The PDK used here is ASAP7 with modified .lib files: the timing, capacitance and power values were changed, while the .lef, .gds and wire RC files are unchanged. All results below are for the modified .lib, and differ from what the original PDK gives.

**src/rtl/dual_debounce.sv**
```systemverilog
// dual_debounce: two-channel synchroniser + debouncer for the AND stage's a/b inputs.
// Ports: clk, rst_n (async, active-low), a_raw/b_raw in, a/b debounced out,
//   chg one-cycle change strobe (only with `define DUAL_DEBOUNCE_CHG_EN).
module dual_debounce #(
  parameter int SYNC_STAGES = 2,
  parameter int DB_CYCLES   = 4,
  parameter int CNT_W       = 8
) (
  input  logic clk,
  input  logic rst_n,
  input  logic a_raw,
  input  logic b_raw,
  output logic a,
  output logic b
`ifdef DUAL_DEBOUNCE_CHG_EN
  ,
  output logic chg
`endif
);

  localparam logic [CNT_W-1:0] CNT_LAST = CNT_W'(DB_CYCLES - 1);

  logic [1:0]             raw;
  logic [SYNC_STAGES-1:0] sync_q [2];
  logic [CNT_W-1:0]       cnt_q  [2];
  logic [1:0]             out_q;
  logic [1:0]             s;
  logic [1:0]             hit;

  assign raw = {b_raw, a_raw};
  assign a   = out_q[0];
  assign b   = out_q[1];

  // hit: the mismatch has lasted long enough to be accepted this edge
  always_comb begin
    s   = '0;
    hit = '0;
    for (int i = 0; i < 2; i++) begin
      s[i]   = sync_q[i][SYNC_STAGES-1];
      hit[i] = (s[i] != out_q[i]) && (cnt_q[i] == CNT_LAST);
    end
  end

  always_ff @(posedge clk or negedge rst_n) begin
    if (!rst_n) begin
      for (int i = 0; i < 2; i++) begin
        sync_q[i] <= '0;
        cnt_q[i]  <= '0;
      end
      out_q <= '0;
    end else begin
      for (int i = 0; i < 2; i++) begin
        sync_q[i] <= {sync_q[i][SYNC_STAGES-2:0], raw[i]};
        unique case (1'b1)
          (s[i] == out_q[i]): cnt_q[i] <= '0;
          hit[i]: begin
            cnt_q[i] <= '0;
            out_q[i] <= s[i];
          end
          default: cnt_q[i] <= cnt_q[i] + CNT_W'(1);
        endcase
      end
    end
  end

`ifdef DUAL_DEBOUNCE_CHG_EN
  // one pulse even when both channels flip on the same edge
  always_ff @(posedge clk or negedge rst_n) begin
    if (!rst_n) chg <= 1'b0;
    else        chg <= |hit;
  end
`endif

endmodule
```
**config.mk**
```make
export PLATFORM = asap7
export DESIGN_NAME = dual_debounce
export DESIGN_NICKNAME = d
export VERILOG_FILES = /design/src/rtl/dual_debounce.sv
export SDC_FILE = /design/constraint.sdc
export NUM_CORES = 1
export LEC_CHECK = 0
export BC_NLDM_LIB_FILES = /design/modified/asap7sc7p5t_AO_RVT_FF_nldm_211120.lib /design/modified/asap7sc7p5t_INVBUF_RVT_FF_nldm_220122.lib /design/modified/asap7sc7p5t_OA_RVT_FF_nldm_211120.lib /design/modified/asap7sc7p5t_SIMPLE_RVT_FF_nldm_211120.lib /design/modified/asap7sc7p5t_SEQ_RVT_FF_nldm_220123.lib
export BUFFER_PORTS_ARGS = -buffer_cell BUFx4_ASAP7_75t_R
export CAP_MARGIN = 20
export CORE_MARGIN = 2
export CORE_UTILIZATION = 40
export CORNER = BC
export CTS_CLUSTER_DIAMETER = 10
export DETAILED_ROUTE_END_ITERATION = 12
export MAX_ROUTING_LAYER = M5
export PLACE_DENSITY = 0.69
export REMOVE_ABC_BUFFERS = 1
export SYNTH_ARGS = -nofsm -noshare
export SYNTH_HDL_FRONTEND = slang
export SYNTH_SLANG_ARGS = --single-unit
```
**constraint.sdc**
```tcl
# times in ps, capacitances in fF
create_clock -name clk -period 130 [get_ports clk]
set_input_delay 19.5 -clock clk [delete_from_list [all_inputs] [get_ports clk]]
set_output_delay 19.5 -clock clk [all_outputs]
set_load 5 [all_outputs]
```
**asap7_excerpts/config.mk**
```make
# From asap7/config.mk (excerpt)
# A value set with ?= is a default, which the design's own settings replace.
export DONT_USE_CELLS          = *x1p*_ASAP7* *xp*_ASAP7*
export DONT_USE_CELLS          += SDF* ICG*
export MIN_ROUTING_LAYER       ?= M2
export MIN_CLK_ROUTING_LAYER   ?= M4
export MAX_ROUTING_LAYER       ?= M7
```
**asap7_excerpts/tech.lef**
```lef
# From asap7/lef/asap7_tech_1x_201209.lef (excerpt)
LAYER M2
  TYPE ROUTING ;
  DIRECTION HORIZONTAL ;
  WIDTH 0.018 ;
  PITCH 0.045 0.036 ;
END M2
LAYER M3
  TYPE ROUTING ;
  DIRECTION VERTICAL ;
  PITCH 0.036 ;
  WIDTH 0.018 ;
END M3
LAYER M4
  TYPE ROUTING ;
  DIRECTION HORIZONTAL ;
  PITCH 0.048 ;
  WIDTH 0.024 ;
END M4
LAYER M5
  TYPE ROUTING ;
  DIRECTION VERTICAL ;
  PITCH 0.048 ;
  WIDTH 0.024 ;
END M5
LAYER M6
  TYPE ROUTING ;
  DIRECTION HORIZONTAL ;
  PITCH 0.064 ;
  WIDTH 0.032 ;
END M6
LAYER M7
  TYPE ROUTING ;
  DIRECTION VERTICAL ;
  PITCH 0.064 ;
  WIDTH 0.032 ;
  TYPE ROUTING ;
  DIRECTION VERTICAL ;
END M7
# From asap7/lef/asap7sc7p5t_28_R_1x_220121a.lef (excerpt)
SITE asap7sc7p5t
  CLASS CORE ;
  SIZE 0.054 BY 0.270 ;
END asap7sc7p5t
```
**asap7_excerpts/setRC.tcl**
```tcl
# From asap7/setRC.tcl (excerpt)
# kohm/um and fF/um, for estimates until the routed wires are extracted.
set_layer_rc -layer M2 -resistance 4.62311E-02 -capacitance 1.84542E-01
set_layer_rc -layer M3 -resistance 3.63251E-02 -capacitance 1.53955E-01
set_layer_rc -layer M4 -resistance 2.03083E-02 -capacitance 1.89434E-01
set_layer_rc -layer M5 -resistance 1.93005E-02 -capacitance 1.71593E-01
set_layer_rc -layer M6 -resistance 1.18619E-02 -capacitance 1.76146E-01
set_layer_rc -layer M7 -resistance 1.25311E-02 -capacitance 1.47030E-01
set_wire_rc -signal -resistance 3.23151E-02 -capacitance 1.73323E-01
set_wire_rc -clock -resistance 5.13971E-02 -capacitance 1.44549E-01
```
**asap7_excerpts/modified/cells.lib**
```liberty
/* modified .lib: these are not the original PDK's values */
/* An excerpt, not the whole library; the values are the modified ones that the flow read. Cells:
   for some kinds of gate, the type with the most instances after synthesis of run 1. It also covers
   part of the worst setup path after synthesis of run 1. Delay tables are given for some arcs of
   that path, cut to the rows and columns near its slews and loads. Further tables are examples,
   with their first few index points only. All files have the units and conditions of the first.
   Everything else is left out. */
/* /design/modified/asap7sc7p5t_AO_RVT_FF_nldm_211120.lib (modified) */
library (asap7sc7p5t_AO_RVT_FF_nldm_211120) {
  delay_model : table_lookup;
  capacitive_load_unit (1,ff);
  leakage_power_unit : "1pW";
  time_unit : "1ps";
  voltage_unit : "1V";
  input_threshold_pct_fall : 50;
  input_threshold_pct_rise : 50;
  nom_voltage : 0.77;
  output_threshold_pct_fall : 50;
  output_threshold_pct_rise : 50;
  slew_lower_threshold_pct_fall : 10;
  slew_lower_threshold_pct_rise : 10;
  slew_upper_threshold_pct_fall : 90;
  slew_upper_threshold_pct_rise : 90;
  lu_table_template (delay_template_7x7_x1) {
    variable_1 : input_net_transition;
    variable_2 : total_output_net_capacitance;
  }
  cell (AOI21x1_ASAP7_75t_R) {
    area : 0.11664;
    leakage_power () {
      value : 59.7865;
    }
    pin (Y) {
      direction : output;
      function : "(!A1 * !B) + (!A2 * !B)";
      max_capacitance : 23.04;
      timing () {
        related_pin : "A1";
        timing_sense : negative_unate;
        timing_type : combinational;
        cell_rise (delay_template_7x7_x1) {
          index_1 ("5, 10");
          index_2 ("0.36, 0.72");
          values ( \
            "5.07292, 5.95371", \
            "5.8721, 6.85127" \
          );
        }
      }
    }
    pin (A1) {
      direction : input;
      capacitance : 1.56214;
      rise_capacitance : 1.54133;
      fall_capacitance : 1.56214;
    }
    pin (A2) {
      direction : input;
      capacitance : 1.37311;
      rise_capacitance : 1.37194;
      fall_capacitance : 1.37311;
    }
    pin (B) {
      direction : input;
      capacitance : 1.56444;
      rise_capacitance : 1.56444;
      fall_capacitance : 1.5613;
    }
  }
}
/* /design/modified/asap7sc7p5t_INVBUF_RVT_FF_nldm_220122.lib (modified) */
library (asap7sc7p5t_INVBUF_RVT_FF_nldm_211120) {
  lu_table_template (delay_template_7x7_x1) {
    variable_1 : input_net_transition;
    variable_2 : total_output_net_capacitance;
  }
  cell (BUFx6f_ASAP7_75t_R) {
    area : 0.1458;
    leakage_power () {
      value : 200.916;
    }
    pin (Y) {
      direction : output;
      function : "A";
      max_capacitance : 184.32;
      timing () {
        related_pin : "A";
        timing_sense : positive_unate;
        timing_type : combinational;
        cell_rise (delay_template_7x7_x1) {
          index_1 ("5, 10, 20");
          index_2 ("2.88, 5.76");
          values ( \
            "10.6206, 12.2344", \
            "12.1174, 13.723", \
            "14.5259, 16.1501" \
          );
        }
      }
    }
    pin (A) {
      direction : input;
      capacitance : 1.7731;
      rise_capacitance : 1.7731;
      fall_capacitance : 1.76839;
    }
  }
  cell (INVx1_ASAP7_75t_R) {
    area : 0.04374;
    leakage_power () {
      value : 22.8313;
    }
    pin (Y) {
      direction : output;
      function : "!A";
      max_capacitance : 46.08;
      timing () {
        related_pin : "A";
        timing_sense : negative_unate;
        timing_type : combinational;
        cell_rise (delay_template_7x7_x1) {
          index_1 ("5, 10, 20");
          index_2 ("0.72, 1.44");
          values ( \
            "4.22141, 5.82654", \
            "5.42272, 7.19338", \
            "7.1228, 9.47477" \
          );
        }
      }
    }
    pin (A) {
      direction : input;
      capacitance : 0.64953;
      rise_capacitance : 0.649494;
      fall_capacitance : 0.64953;
    }
  }
}
/* /design/modified/asap7sc7p5t_OA_RVT_FF_nldm_211120.lib (modified) */
library (asap7sc7p5t_OA_RVT_FF_nldm_211120) {
  lu_table_template (delay_template_7x7_x1) {
    variable_1 : input_net_transition;
    variable_2 : total_output_net_capacitance;
  }
  cell (OAI21x1_ASAP7_75t_R) {
    area : 0.11664;
    leakage_power () {
      value : 61.355;
    }
    pin (Y) {
      direction : output;
      function : "(!A1 * !A2) + (!B)";
      max_capacitance : 46.08;
      timing () {
        related_pin : "A1";
        timing_sense : negative_unate;
        timing_type : combinational;
        cell_rise (delay_template_7x7_x1) {
          index_1 ("5, 10, 20");
          index_2 ("0.72, 1.44, 2.88");
          values ( \
            "8.84396, 11.0664, 15.3665", \
            "10.5902, 12.7779, 17.0911", \
            "13.5046, 16.2104, 20.8307" \
          );
        }
      }
    }
    pin (A1) {
      direction : input;
      capacitance : 1.7225;
      rise_capacitance : 1.7225;
      fall_capacitance : 1.70264;
    }
    pin (A2) {
      direction : input;
      capacitance : 1.4997;
      rise_capacitance : 1.49788;
      fall_capacitance : 1.4997;
    }
    pin (B) {
      direction : input;
      capacitance : 1.91666;
      rise_capacitance : 1.9158;
      fall_capacitance : 1.91666;
    }
  }
}
/* /design/modified/asap7sc7p5t_SIMPLE_RVT_FF_nldm_211120.lib (modified) */
library (asap7sc7p5t_SIMPLE_RVT_FF_nldm_250407) {
  lu_table_template (delay_template_7x7) {
    variable_1 : input_net_transition;
    variable_2 : total_output_net_capacitance;
  }
  power_lut_template (power_template_7x7) {
    variable_1 : input_transition_time;
    variable_2 : total_output_net_capacitance;
  }
  cell (AND3x1_ASAP7_75t_R) {
    area : 0.08748;
    pin (Y) {
      direction : output;
      function : "(A * B * C)";
      max_capacitance : 46.08;
      timing () {
        related_pin : "C";
        timing_sense : positive_unate;
        timing_type : combinational;
        cell_rise (delay_template_7x7) {
          index_1 ("5, 10");
          index_2 ("0.72, 1.44");
          values ( \
            "15.7636, 18.1602", \
            "16.3797, 18.772" \
          );
        }
      }
    }
    pin (A) {
      direction : input;
      capacitance : 0.640256;
      rise_capacitance : 0.639374;
      fall_capacitance : 0.640256;
    }
    pin (B) {
      direction : input;
      capacitance : 0.600198;
      rise_capacitance : 0.600198;
      fall_capacitance : 0.58925;
    }
    pin (C) {
      direction : input;
      capacitance : 0.632509;
      rise_capacitance : 0.632509;
      fall_capacitance : 0.620808;
    }
  }
  cell (AND4x1_ASAP7_75t_R) {
    area : 0.10206;
    cell_leakage_power : 44.4198;
    leakage_power () {
      value : 44.4198;
    }
    pin (Y) {
      direction : output;
      function : "(A * B * C * D)";
      max_capacitance : 46.08;
      internal_power () {
        related_pin : "D";
        rise_power (power_template_7x7) {
          index_1 ("5, 10");
          index_2 ("0.72, 1.44");
          values ( \
            "0.422895, 0.430907", \
            "0.412027, 0.419884" \
          );
        }
      }
    }
    pin (A) {
      direction : input;
      capacitance : 0.644438;
      rise_capacitance : 0.64326;
      fall_capacitance : 0.644438;
    }
    pin (B) {
      direction : input;
      capacitance : 0.601582;
      rise_capacitance : 0.601582;
      fall_capacitance : 0.59125;
    }
    pin (C) {
      direction : input;
      capacitance : 0.599869;
      rise_capacitance : 0.599869;
      fall_capacitance : 0.588619;
    }
    pin (D) {
      direction : input;
      capacitance : 0.617455;
      rise_capacitance : 0.617455;
      fall_capacitance : 0.605491;
    }
  }
  cell (NAND3x1_ASAP7_75t_R) {
    area : 0.16038;
    cell_leakage_power : 44.7568;
    leakage_power () {
      value : 44.7568;
    }
    pin (Y) {
      direction : output;
      function : "(!A) + (!B) + (!C)";
      max_capacitance : 46.08;
      timing () {
        related_pin : "A";
        timing_sense : negative_unate;
        timing_type : combinational;
        cell_rise (delay_template_7x7) {
          index_1 ("5, 10, 20");
          index_2 ("0.72, 1.44");
          values ( \
            "6.77313, 8.8224", \
            "8.29254, 10.2926", \
            "10.6323, 13.1736" \
          );
        }
      }
    }
    pin (A) {
      direction : input;
      capacitance : 1.4633;
      rise_capacitance : 1.45876;
      fall_capacitance : 1.4633;
    }
    pin (B) {
      direction : input;
      capacitance : 1.42342;
      rise_capacitance : 1.42342;
      fall_capacitance : 1.37719;
    }
    pin (C) {
      direction : input;
      capacitance : 1.37341;
      rise_capacitance : 1.37341;
      fall_capacitance : 1.32222;
    }
  }
  cell (NOR2x1_ASAP7_75t_R) {
    area : 0.08748;
    cell_leakage_power : 32.5698;
    leakage_power () {
      value : 32.5698;
    }
    pin (Y) {
      direction : output;
      function : "(!A * !B)";
      max_capacitance : 46.08;
      timing () {
        related_pin : "A";
        timing_sense : negative_unate;
        timing_type : combinational;
        cell_rise (delay_template_7x7) {
          index_1 ("5, 10, 20");
          index_2 ("0.72, 1.44, 2.88");
          values ( \
            "6.45256, 8.24906, 11.7628", \
            "7.61158, 9.46542, 12.9967", \
            "9.10477, 11.3151, 15.2389" \
          );
        }
      }
    }
    pin (A) {
      direction : input;
      capacitance : 1.32912;
      rise_capacitance : 1.28436;
      fall_capacitance : 1.32912;
    }
    pin (B) {
      direction : input;
      capacitance : 1.34711;
      rise_capacitance : 1.34711;
      fall_capacitance : 1.34472;
    }
  }
  cell (OR3x1_ASAP7_75t_R) {
    area : 0.08748;
    cell_leakage_power : 31.3069;
    leakage_power () {
      value : 31.3069;
    }
    pin (Y) {
      direction : output;
      function : "(A) + (B) + (C)";
      max_capacitance : 46.08;
    }
    pin (A) {
      direction : input;
      capacitance : 0.83673;
      rise_capacitance : 0.83673;
      fall_capacitance : 0.835158;
    }
    pin (B) {
      direction : input;
      capacitance : 0.784879;
      rise_capacitance : 0.769869;
      fall_capacitance : 0.784879;
    }
    pin (C) {
      direction : input;
      capacitance : 0.827223;
      rise_capacitance : 0.810449;
      fall_capacitance : 0.827223;
    }
  }
  cell (OR5x2_ASAP7_75t_R) {
    area : 0.13122;
    pin (Y) {
      direction : output;
      function : "(A) + (B) + (C) + (D) + (E)";
      max_capacitance : 92.16;
      timing () {
        related_pin : "E";
        timing_sense : positive_unate;
        timing_type : combinational;
        cell_fall (delay_template_7x7) {
          index_1 ("20, 40, 80");
          index_2 ("2.88, 5.76");
          values ( \
            "42.4172, 47.8564", \
            "44.7393, 50.18", \
            "48.073, 53.5986" \
          );
        }
      }
    }
    pin (A) {
      direction : input;
      capacitance : 0.726097;
      rise_capacitance : 0.726097;
      fall_capacitance : 0.724175;
    }
    pin (B) {
      direction : input;
      capacitance : 0.668855;
      rise_capacitance : 0.654305;
      fall_capacitance : 0.668855;
    }
    pin (C) {
      direction : input;
      capacitance : 0.666309;
      rise_capacitance : 0.650875;
      fall_capacitance : 0.666309;
    }
    pin (D) {
      direction : input;
      capacitance : 0.66615;
      rise_capacitance : 0.649757;
      fall_capacitance : 0.66615;
    }
    pin (E) {
      direction : input;
      capacitance : 0.719876;
      rise_capacitance : 0.702541;
      fall_capacitance : 0.719876;
    }
  }
  cell (TIEHIx1_ASAP7_75t_R) {
    area : 0.04374;
    cell_leakage_power : 0.570798;
    leakage_power () {
      value : 0.570798;
    }
    pin (H) {
      direction : output;
      function : "1";
    }
  }
  cell (XNOR2x2_ASAP7_75t_R) {
    area : 0.16038;
    cell_leakage_power : 91.0754;
    leakage_power () {
      value : 91.0754;
    }
    pin (Y) {
      direction : output;
      function : "(A * B) + (!A * !B)";
      max_capacitance : 92.16;
      internal_power () {
        related_pin : "B";
        rise_power (power_template_7x7) {
          index_1 ("5, 10");
          index_2 ("1.44, 2.88, 5.76");
          values ( \
            "1.30689, 1.32751, 1.34501", \
            "1.2944, 1.31379, 1.33236" \
          );
        }
      }
    }
    pin (A) {
      direction : input;
      capacitance : 1.37444;
      rise_capacitance : 1.3663;
      fall_capacitance : 1.37444;
    }
    pin (B) {
      direction : input;
      capacitance : 1.28821;
      rise_capacitance : 1.28821;
      fall_capacitance : 1.16614;
    }
  }
  cell (XOR2x2_ASAP7_75t_R) {
    area : 0.16038;
    pin (Y) {
      direction : output;
      function : "(A * !B) + (!A * B)";
      max_capacitance : 92.16;
      timing () {
        related_pin : "B";
        timing_sense : non_unate;
        timing_type : combinational;
        cell_rise (delay_template_7x7) {
          index_1 ("20, 40");
          index_2 ("1.44, 2.88, 5.76");
          values ( \
            "24.6665, 26.9489, 30.839", \
            "28.5196, 30.7917, 34.6768" \
          );
        }
      }
    }
    pin (A) {
      direction : input;
      capacitance : 1.2647;
      rise_capacitance : 1.16677;
      fall_capacitance : 1.2647;
    }
    pin (B) {
      direction : input;
      capacitance : 1.37381;
      rise_capacitance : 1.37381;
      fall_capacitance : 1.3655;
    }
  }
}
/* /design/modified/asap7sc7p5t_SEQ_RVT_FF_nldm_220123.lib (modified) */
library (asap7sc7p5t_SEQ_RVT_FF_nldm_220123) {
  lu_table_template (delay_template_7x7) {
    variable_1 : input_net_transition;
    variable_2 : total_output_net_capacitance;
  }
  power_lut_template (passive_power_template_7x1) {
    variable_1 : input_transition_time;
  }
  cell (DFFASRHQNx1_ASAP7_75t_R) {
    area : 0.37908;
    leakage_power () {
      value : 91.5221;
    }
    pin (QN) {
      direction : output;
      function : "IQN";
      max_capacitance : 46.08;
      timing () {
        related_pin : "CLK";
        timing_sense : non_unate;
        timing_type : rising_edge;
        cell_fall (delay_template_7x7) {
          index_1 ("5, 10");
          index_2 ("2.88, 5.76, 11.52, 23.04");
          values ( \
            "38.808, 46.8036, 59.6983, 82.7165", \
            "40.0844, 48.0777, 60.9719, 83.9703" \
          );
        }
      }
    }
    pin (CLK) {
      direction : input;
      capacitance : 0.56353;
      rise_capacitance : 0.56353;
      fall_capacitance : 0.563313;
      internal_power () {
        when : "(!D * !RESETN * !SETN * !QN)";
        rise_power (passive_power_template_7x1) {
          index_1 ("5, 10");
          values ( \
            "0.31443, 0.30988" \
          );
        }
      }
    }
    pin (D) {
      direction : input;
      capacitance : 0.69824;
      rise_capacitance : 0.69824;
      fall_capacitance : 0.694972;
    }
    pin (RESETN) {
      direction : input;
      capacitance : 0.899258;
      rise_capacitance : 0.899258;
      fall_capacitance : 0.896339;
    }
    pin (SETN) {
      direction : input;
      capacitance : 1.3042;
      rise_capacitance : 1.30156;
      fall_capacitance : 1.3042;
    }
    ff (IQN,IQNN) {
      clear : "!SETN";
      clocked_on : "CLK";
      next_state : "!D";
      preset : "!RESETN";
    }
  }
}
```
(results with the modified .lib)
The excerpt's cells in the synthesized netlist of run 1
- instances and area (cell ; number ; total area (um2)):
    DFFASRHQNx1 ; 22 ; 8.340
    NOR2x1 ; 8 ; 0.700
    OR3x1 ; 8 ; 0.700
    AND4x1 ; 7 ; 0.714
    INVx1 ; 7 ; 0.306
    XNOR2x2 ; 5 ; 0.802
    OAI21x1 ; 5 ; 0.583
    XOR2x2 ; 4 ; 0.642
    AOI21x1 ; 4 ; 0.467
    NAND3x1 ; 2 ; 0.321
    AND3x1 ; 2 ; 0.175
    BUFx6f ; 1 ; 0.146
    OR5x2 ; 1 ; 0.131
    TIEHIx1 ; 1 ; 0.044
    other types (6) ; 11 ; 1.225
    total ; 88 ; 15.294

Slew, load and delay along the worst setup path after synthesis of run 1
No wires, ideal clock.
- kind: reg2reg
- clock arrival at the launching flip-flop: 0.0 ps
- arc by arc (cell ; timing arc ; transitions ; input slew (ps) ; fanout ; output load (fF) ; cell delay (ps) ; output arrival (ps)):
    DFFASRHQNx1 ; CLK to QN ; rise to fall ; 0.0 ; 6 ; 6.56 ; 47.3 ; 47.3
    OR5x2 ; E to Y ; fall to fall ; 36.6 ; 4 ; 4.28 ; 47.0 ; 94.3
    XOR2x2 ; B to Y ; fall to rise ; 20.7 ; 1 ; 0.63 ; 23.5 ; 117.8
    AND3x1 ; C to Y ; rise to rise ; 6.1 ; 1 ; 0.70 ; 15.8 ; 133.7
- arrival: 133.7 ps
- required time: 117.7 ps
- setup slack: -16.0 ps

(results with the modified .lib)
==> impl_metrics.py, run 1 <==
metrics = {
    "cts": {
        "cts_buffers": 3,
        "cts-root-buf": "BUFx2",
        "cts_tree": "done",
        "clk_latency_ps": 35,
        "cts_max_path_buffers": 2,
        "cts_htree_levels": 1,
        "clkSlewWorstSetupHoldPaths_ps": 27,
        "clock_sinks": 22,
    },
    "detailed_routing": {
        "wl_per_cell_um": 1.32,
        "route.m4.wl_um": 7,
        "vias": 1019,
        "drc": 0,
        "first_pass_iters": 2,
        "antenna_left": 0,
        "post_drt_via_cell_ratio": 5.48,
        "wl_m3_um": 129,
        "first_iter_violations": 26,
        "wl_m2_um": 96,
        "totalWireLength_um": 245,
    },
    "setup_path": {
        "crit_family": "simple AND/OR/NAND/NOR gates",
        "path_class": "flop to flop",
        "crit_buf_inv": 0,
        "cp.required_ps": 157,
        "arrival_ps": 164,
        "cp.depth": 3,
        "cp_max_fo": 4,
        "crit_chain": "OR5x2 > XOR2x2 > AND3x1",
        "reg2regPathDepth": 3,
        "critical-path-max-stage-delay_ps": 45,
        "start_kind": "flop",
        "slowest_stage": "DFFASRHQNx1",
        "cp-end-kind": "flop",
    },
    "power": {
        "p_seq_frac": 0.343,
        "p_int_mw": 0.430,
        "p_per_area_nw_per_um2": 37700,
        "peakVddDrop_mv": 9.44,
        "p_comb_frac": 0.522,
        "leakagePower_nw": 6.78,
        "clkPwrFrac": 0.134,
        "switching_share": 0.449,
        "switching_power_mw": 0.350,
    },
    "global_routing": {
        "grt_pass1_vias": 1037,
        "grt_usage": 0.0408,
        "grt_max_degree": 23,
        "grt_overflow": 0,
        "grt_first_pass_wirelength_um": 423,
    },
    "sta": {
        "finalMaxSlewViolations": 0,
        "finalWorstSetupSlack_ps": -7.16,
        "setup_viol_count_final": 5,
        "period_needed_ps": 137,
        "timing.fmax_mhz": 7290,
        "timing.setup.tns_ps": -19.0,
        "fin_skew_ps": 0.946,
        "hold_viol": 0,
        "tightest_slew_ps": 41.9,
        "maxSlewHeadroom": 0.869,
        "period_share": 1.06,
        "rsz0062_at_grt": "yes",
    },
    "placement": {
        "dp_hpwl_um": 170,
        "dp_cells": 170,
        "numPortBuffers": 5,
        "gp_routability_congestion": 0.490,
    },
    "synthesis": {
        "syn_area_um2": 15.3,
        "synth_area_leaders": "DFFASRHQNx1, XNOR2x2, AND4x1",
        "ys_ff_latch": 22,
        "yosysSeqAreaShare": 0.545,
        "synth_cell_types": 20,
        "synth.largest_area_cell": "DFFASRHQNx1",
        "synth_top_area_share": 0.545,
        "ys_warn_count": 1,
        "syn_inst": 88,
        "avgSynthCellArea_um2": 0.174,
    },
    "floorplan": {
        "fp.dieW_um": 10.2,
        "die_height_um": 10.2,
        "rows": 22,
        "ios": 6,
        "fp.dieArea_um2": 104,
        "core_region_area_um2": 36.2,
        "start_util": 0.422,
    },
    "min_path": {
        "holdCritPathClass": "input pin to async pin",
    },
    "final_layout": {
        "stdcell_count": 186,
        "drive_gt1_frac": 0.387,
        "final.fill_count": 197,
        "nNetsFinal": 148,
        "synthToLayoutAreaGrowth_pct": 35.3,
        "diodes": 0,
    },
    "run_status": {
        "status": "complete, but fails checks",
        "violations": "setup timing",
    },
    "job": {
        "cap_violations": 0,
    },
}
==> state kept, by name, indices dropped and copies added (netlist names) <==
signal	flops
out_q	2
sync_q	2
s	2
cnt_q	16
==> stage by stage <==
step	utilization	worst slack [ps]	power [mW]	hold WS [ps]	instance area, µm²
final	0.571	-7.16	0.780	2.12	20.7
after global routing	0.571	-9.80	0.806	2.42	20.7
after CTS	0.561	-7.84	0.754	2.07	20.3
after detailed placement	0.524	-11.5	0.610	25.4	19.0
after global placement	0.524	-10.2	0.603	25.2	19.0
after floorplan	-	-16.0	0.527	5.47	16.1
==> cell usage after synthesis, drive strengths merged <==
| cell type | count |
|---|---|
| AND4 | 9 |
| AO31 | 1 |
| XNOR2 | 5 |
| DFFASRHQN | 22 |
| NAND2 | 2 |
| OR5 | 2 |
| INV | 7 |
| TIEHI | 1 |
| NAND3 | 2 |
| NOR2 | 8 |
| OAI21 | 5 |
| AND2 | 3 |
| AND3 | 2 |
| AOI21 | 4 |
| BUF | 1 |
| OR3 | 8 |
| XOR2 | 4 |
| OR4 | 2 |
==> cell families (layout without fill, tap and decap cells) <==
| family | count (synthesis) | after routing | synth area share |
|---|---|---|---|
| buffers and inverters | 8 | 41 | 0.0296 |
| DFF | 22 | 22 | 0.545 |
| AOI/OAI and AO/OA | 10 | 10 | 0.0839 |
| and+or+nand+nor | 38 | 38 | 0.244 |
| xor gates and xnor gates | 9 | 9 | 0.0944 |
| other | 1 | 22 | 0.00286 |
==> final timing paths <==
path                       startpoint         to  slack [ps]
max                         cnt_q[10]  cnt_q[13]          -7
min                             rst_n   cnt_q[5]           2
max reg2reg                 cnt_q[10]  cnt_q[13]          -7
min reg2reg                 sync_q[2]       s[0]          26
max in group asynchronous       rst_n   cnt_q[4]         116
min in group clk                b_raw  sync_q[0]          11
==> final cells by class <==
type                    count  area, µm²  area share
tie cells                  22      0.962      0.0465
well taps                  44       1.28      0.0620
multi-input cells          57       6.74       0.326
inverters                   7      0.306      0.0148
flip-flops and latches     22       8.34       0.403
repair buffers             31       2.84       0.137
clock buffers               3      0.219      0.0106
==> layout by cell type (no fill, tap or decap), drive strengths merged <==
| master | instances |
|---|---|
| NAND3 | 2 |
| AND4 | 9 |
| TIEHI | 22 |
| INV | 7 |
| OR3 | 8 |
| XOR2 | 4 |
| DFFASRHQN | 22 |
| AOI21 | 4 |
| OR5 | 2 |
| OAI21 | 5 |
| AO31 | 1 |
| XNOR2 | 5 |
| AND2 | 3 |
| NOR2 | 8 |
| OR4 | 2 |
| AND3 | 2 |
| NAND2 | 2 |
| BUF | 34 |
==> power by group through the flow <==
stage	Clock [mW]	Sequential, mW	Combinational [mW]
final	0.105	0.268	0.408
after global routing	0.113	0.271	0.423
after CTS	0.109	0.268	0.377
after detailed placement	0	0.284	0.326
after global placement	0	0.282	0.321
after floorplan	0	0.300	0.227
==> metal layers <==
metal / global-route usage / part of all wire / vias up
M1: - / - / 391
M2: 0.0662 / 0.39 / 596
M3: 0.0647 / 0.53 / 24
M4: 0.00480 / 0.029 / 8
M5: 0.0161 / 0.045 / 0
M6: - / 0 / 0
M7: - / 0 / -
==> repair_timing <==
action / CTS / global route
hold endpoints to repair: 24 / 0
pin swaps: 5 / 7
endpoints found under the setup margin: 10 / 15
hold buffers: 5 / 0
setup buffers: 6 / 2
gates resized for setup: 4 / 5
Note: power is estimated with default switching activity, not from simulation.
==> inputs of run 2 (changes only) <==
--- a/config.mk
+++ b/config.mk
@@ -5,6 +5,7 @@
 export SDC_FILE = /design/constraint.sdc
 export NUM_CORES = 1
 export LEC_CHECK = 0
+export ABC_AREA = 1
 export BC_NLDM_LIB_FILES = /design/modified/asap7sc7p5t_AO_RVT_FF_nldm_211120.lib /design/modified/asap7sc7p5t_INVBUF_RVT_FF_nldm_220122.lib /design/modified/asap7sc7p5t_OA_RVT_FF_nldm_211120.lib /design/modified/asap7sc7p5t_SIMPLE_RVT_FF_nldm_211120.lib /design/modified/asap7sc7p5t_SEQ_RVT_FF_nldm_220123.lib
 export BUFFER_PORTS_ARGS = -buffer_cell BUFx4_ASAP7_75t_R
 export CAP_MARGIN = 20
(results with the modified .lib)
==> run 2 against run 1 <==
Against the previous run: the flow now finishes without violations; cell count up 15%; sequential power up 3%; final area up 11%; synthesized area up 15%; routed wire length down 2.9%; global-route usage down 0.51 points; maximum frequency up 6.3%.
==> impl_metrics.py, run 2 <==
metrics = {
    "run_status": {
        "status": "finished, final reports clean",
    },
    "sta": {
        "timing.hold.ws_ps": 1.18,
        "period_share": 0.993,
        "hold_viol": 0,
        "tightest_slew_ps": 47.6,
        "maxSlewHeadroom": 0.851,
        "setup_viol_count_final": 0,
        "fin_skew_ps": 2.99,
        "timing.setup.tns_ps": 0,
        "finalMaxSlewViolations": 0,
        "finalWorstSetupSlack_ps": 0.967,
        "period_needed_ps": 129,
        "rsz0062_at_grt": "yes",
        "timing.fmax_mhz": 7750,
    },
    "synthesis": {
        "yosys-top-cells-count": "DFFASRHQNx1, NOR2x1, AOI21x1",
        "synth.largest_area_cell": "DFFASRHQNx1",
        "synthFlopType": "DFFASRHQNx1",
        "async_flop_share": 1.00,
        "ys_warn_count": 1,
        "synth_area_leaders": "DFFASRHQNx1, AOI21x1, NOR2x1",
        "syn_inst": 111,
        "synth_top_area_share": 0.475,
        "avgSynthCellArea_um2": 0.158,
        "synth_most_common_cell": "DFFASRHQNx1",
        "syn_area_um2": 17.6,
        "yosysSeqAreaShare": 0.475,
        "ys_ff_latch": 22,
        "synth_cell_types": 20,
    },
    "cts": {
        "cts_max_path_buffers": 2,
        "clkSlewWorstSetupHoldPaths_ps": 29,
        "cts-root-buf": "BUFx2",
        "cts_htree_levels": 1,
        "clock_sinks": 22,
        "cts_buffers": 3,
        "cts_tree": "done",
        "clk_latency_ps": 35,
    },
    "floorplan": {
        "start_util": 0.433,
        "core_region_area_um2": 40.6,
        "rows": 23,
        "die_height_um": 10.6,
        "ios": 6,
        "fp.dieW_um": 10.6,
        "fp.dieArea_um2": 113,
    },
    "final_layout": {
        "stdcell_count": 214,
        "regMostFlops": "cnt_q",
        "largest_register_ffs": 16,
        "drive_gt1_frac": 0.393,
        "synthToLayoutAreaGrowth_pct": 31.1,
        "final.fill_count": 212,
        "nNetsFinal": 173,
        "diodes": 0,
        "layout_common_cells": "DFFASRHQNx1, TIEHIx1, BUFx3",
        "fin_area_um2": 23.0,
        "final_core_util": 0.567,
    },
    "power": {
        "p_per_area_nw_per_um2": 36300,
        "total_power_mw": 0.836,
        "p_int_mw": 0.461,
        "clkPwrFrac": 0.160,
        "leakagePower_nw": 7.72,
        "p_seq_frac": 0.332,
        "p_comb_frac": 0.508,
        "switching_share": 0.448,
        "switching_power_mw": 0.375,
        "peakVddDrop_mv": 9.90,
    },
    "detailed_routing": {
        "drc": 0,
        "first_iter_violations": 14,
        "totalWireLength_um": 238,
        "first_pass_iters": 2,
        "wl_per_cell_um": 1.11,
        "post_drt_via_cell_ratio": 4.94,
        "vias": 1057,
        "antenna_left": 0,
    },
    "global_routing": {
        "grt_overflow": 0,
        "grt_max_degree": 23,
        "grt_pass1_vias": 1019,
        "grt_first_pass_wirelength_um": 413,
        "grt_usage": 0.0357,
    },
    "setup_path": {
        "arrival_ps": 153,
        "cp-end-kind": "flop",
        "path_class": "flop to flop",
        "start_kind": "flop",
        "reg2regPathDepth": 5,
        "cp_max_fo": 5,
        "cp.required_ps": 154,
    },
    "placement": {
        "place_ws_ps": -0.656,
        "dp_hpwl_um": 184,
        "dp_cells": 196,
        "placed_area_um2": 21.5,
        "numPortBuffers": 5,
        "gp_routability_congestion": 0.516,
    },
    "job": {
        "cap_violations": 0,
    },
    "min_path": {
        "holdCritPathClass": "input pin to async pin",
    },
}
run 2: path summary, 6_finish.rpt:
| check | start | slack (ps) | end |
|---|---|---|---|
| setup / recovery | out_q[0] | 1 | cnt_q[13] |
| hold / removal | rst_n | 1 | cnt_q[15] |
| setup reg to reg | out_q[0] | 1 | cnt_q[13] |
| hold reg to reg | sync_q[2] | 26 | s[0] |
| max in group asynchronous | rst_n | 114 | sync_q[2] |
| min in group clk | b_raw | 10 | sync_q[0] |
run 2: what timing repair did:
item | in CTS | in global routing
hold buffers | 5 | 0
gates resized for setup | 0 | 1
pin swaps | 0 | 3
endpoints found under the setup margin | 10 | 10
hold endpoints to repair | 24 | 0
setup buffers | 7 | 2
run 2: layout make-up:
| cell class | instances | area, µm² | area share |
|---|---|---|---|
| Tap cell | 46 | 1.34 | 0.0583 |
| Multi-Input combinational cell | 72 | 8.34 | 0.362 |
| Clock buffer | 4 | 0.394 | 0.0171 |
| Tie cell | 22 | 0.962 | 0.0418 |
| Sequential cell | 22 | 8.34 | 0.362 |
| Timing Repair Buffer | 32 | 2.80 | 0.122 |
| Inverter | 16 | 0.846 | 0.0367 |
run 2: power by group through the flow:
stage / clock, mW / sequential (mW) / combinational, mW
2_1_floorplan: 0 / 0.295 / 0.302
3_3_place_gp: 0 / 0.294 / 0.368
3_5_place_dp: 0 / 0.295 / 0.373
4_1_cts: 0.138 / 0.279 / 0.418
5_1_grt: 0.141 / 0.281 / 0.443
6_report: 0.134 / 0.277 / 0.425
run 2: cell families after synthesis:
group	share of synthesized area
and+or+nand+nor	0.282
DFF	0.475
AOI/OAI and AO/OA	0.0997
buffers and inverters	0.0473
xor gates and xnor gates	0.0930
other	0.00249
run 2: routing by layer:
metal,wire (µm),up-vias,GRT usage
M7,0,-,-
M6,0,0,-
M5,8,0,0.0137
M4,9,3,0.00324
M3,119,26,0.0550
M2,100,599,0.0610
M1,-,429,-
run 2: worst max-delay path: stages (launching register included):
cell and delay (ps):
DFFASRHQNx1 39, BUFx3 14, XNOR2x2 24, AOI21x1 19
INVx3 11, AOI21x1 9
==> inputs of run 3 (changes only) <==
==> constraint.sdc (replaced) <==
# times in ps, capacitances in fF
create_clock -name clk -period 130 [get_ports clk]
set_input_delay 6.5 -clock clk [delete_from_list [all_inputs] [get_ports clk]]
set_output_delay 6.5 -clock clk [all_outputs]
set_load 5 [all_outputs]
(results with the modified .lib)
==> run 3 against run 2 <==
Against the previous run: sequential share of layout area about the same; core utilization grew 0.072 points; maximum frequency up 1.5%; critical path depth did not move; largest power group unchanged; non-clock buffer count is 1 higher; clock power hardly changed; routed wire length rose by 0.42%; combinational power fell by 4%.
==> impl_metrics.py, run 3 (synthesized netlist as in run 2, its figures left out) <==
metrics = {
    "detailed_routing": {
        "drc": 0,
        "first_iter_violations": 14,
        "first_pass_iters": 2,
        "wl_per_cell_um": 1.11,
        "antenna_left": 0,
        "vias": 1066,
        "totalWireLength_um": 239,
        "post_drt_via_cell_ratio": 4.96,
    },
    "cts": {
        "cts_tree": "done",
        "cts_buffers": 3,
        "clkSlewWorstSetupHoldPaths_ps": 29,
        "cts_htree_levels": 1,
        "cts-root-buf": "BUFx2",
        "cts_resized": 0,
        "clk_latency_ps": 35,
        "clock_sinks": 22,
        "cts_max_path_buffers": 2,
    },
    "global_routing": {
        "grt_util_m4": 0.00432,
        "grtUsagem3": 0.0553,
        "grt_max_degree": 23,
        "grt_overflow": 0,
        "grt_pass1_vias": 1023,
        "busiest_layer": "M2",
        "grt_first_pass_wirelength_um": 416,
        "grt_usage": 0.0359,
        "m2_usage": 0.0604,
    },
    "job": {
        "cap_violations": 0,
    },
    "sta": {
        "period_share": 0.978,
        "period_needed_ps": 127,
        "hold_viol": 0,
        "maxSlewHeadroom": 0.763,
        "setup_viol_count_final": 0,
        "rsz0062_at_grt": "yes",
        "tightest_slew_ps": 75.9,
        "fin_skew_ps": 2.91,
        "timing.fmax_mhz": 7870,
        "finalMaxSlewViolations": 0,
    },
    "floorplan": {
        "start_util": 0.433,
        "fp.dieArea_um2": 113,
        "rows": 23,
        "fp.dieW_um": 10.6,
        "core_region_area_um2": 40.6,
        "ios": 6,
        "die_height_um": 10.6,
    },
    "final_layout": {
        "largest_register_ffs": 16,
        "synthToLayoutAreaGrowth_pct": 31.3,
        "regMostFlops": "cnt_q",
        "stdcell_count": 215,
        "layout_common_cells": "DFFASRHQNx1, TIEHIx1, BUFx3",
        "diodes": 0,
        "drive_gt1_frac": 0.391,
        "nNetsFinal": 174,
    },
    "setup_path": {
        "reg2regPathDepth": 5,
        "rr_startpoint": "cnt_q[1]",
        "cp.required_ps": 157,
        "start_kind": "flop",
        "arrival_ps": 155,
        "path_class": "flop to flop",
        "cp_max_fo": 6,
        "cp-end-kind": "flop",
        "cp-startpoint": "cnt_q[1]",
    },
    "run_status": {
        "status": "finished, final reports clean",
    },
    "placement": {
        "numPortBuffers": 5,
        "dp_cells": 196,
        "gp_routability_congestion": 0.516,
        "dp_hpwl_um": 184,
    },
    "power": {
        "total_power_mw": 0.823,
        "leakagePower_nw": 7.71,
        "p_per_area_nw_per_um2": 35700,
        "peakVddDrop_mv": 9.85,
    },
    "min_path": {
        "holdCritPathClass": "input pin to async pin",
    },
}
run 3: worst paths after layout:
path	slack, ps	end
worst max-delay path	3	cnt_q[3]
worst min-delay path	7	cnt_q[15]
worst max register to register	3	cnt_q[3]
worst min register to register	26	s[1]
max in group asynchronous	104	cnt_q[13]
min in group clk	9	sync_q[0]
run 3: layout make-up:
class	count	area [µm²]
Multi-Input combinational cell	72	8.34
Clock buffer	4	0.394
Timing Repair Buffer	33	2.84
Fill cell	217	17.5
Tie cell	22	0.962
Inverter	16	0.831
Sequential cell	22	8.34
Tap cell	46	1.34
run 3: routing by layer:
layer  wire length [µm]  part of all wire  vias to the layer above
M1                    -                 -                      431
M6                    0                 0                        0
M3                  121              0.51                       26
M4                   11             0.046                        3
M7                    0                 0                        -
M2                   98              0.41                      606
M5                    8             0.033                        0
run 3: where the power goes:
group / internal (mW) / switching, mW
registers: 0.225 / 0.0539
logic: 0.180 / 0.230
clock network: 0.0470 / 0.0872
run 3: critical path, stage by stage, from the launching register on:
cell and delay, ps:
DFFASRHQNx1 50, INVx2 8, NAND2x2 11, NOR2x2 9
AOI21x1 21, AND2x2 19
run 3: repair_timing:
item | in CTS | in global routing
pin swaps | 0 | 3
setup buffers | 5 | 2
setup endpoints to repair | 8 | 8
hold buffers | 8 | 0
endpoints found under the hold margin | 24 | 0
run 3: per-stage QoR:
step / cell area, µm² / setup WS, ps / util / hold WS (ps) / TNS [ps]
floorplan: 18.5 / 3.02 / - / -7.53 / 0
detailed placement: 21.5 / -0.656 / 0.529 / 13.7 / -1.21
finish: 23.1 / 2.86 / 0.568 / 7.01 / 0
CTS: 22.9 / 1.14 / 0.564 / 7.78 / 0
global route: 23.1 / -1.51 / 0.568 / 8.22 / -7.12
global placement: 21.5 / 1.55 / 0.529 / 13.7 / 0
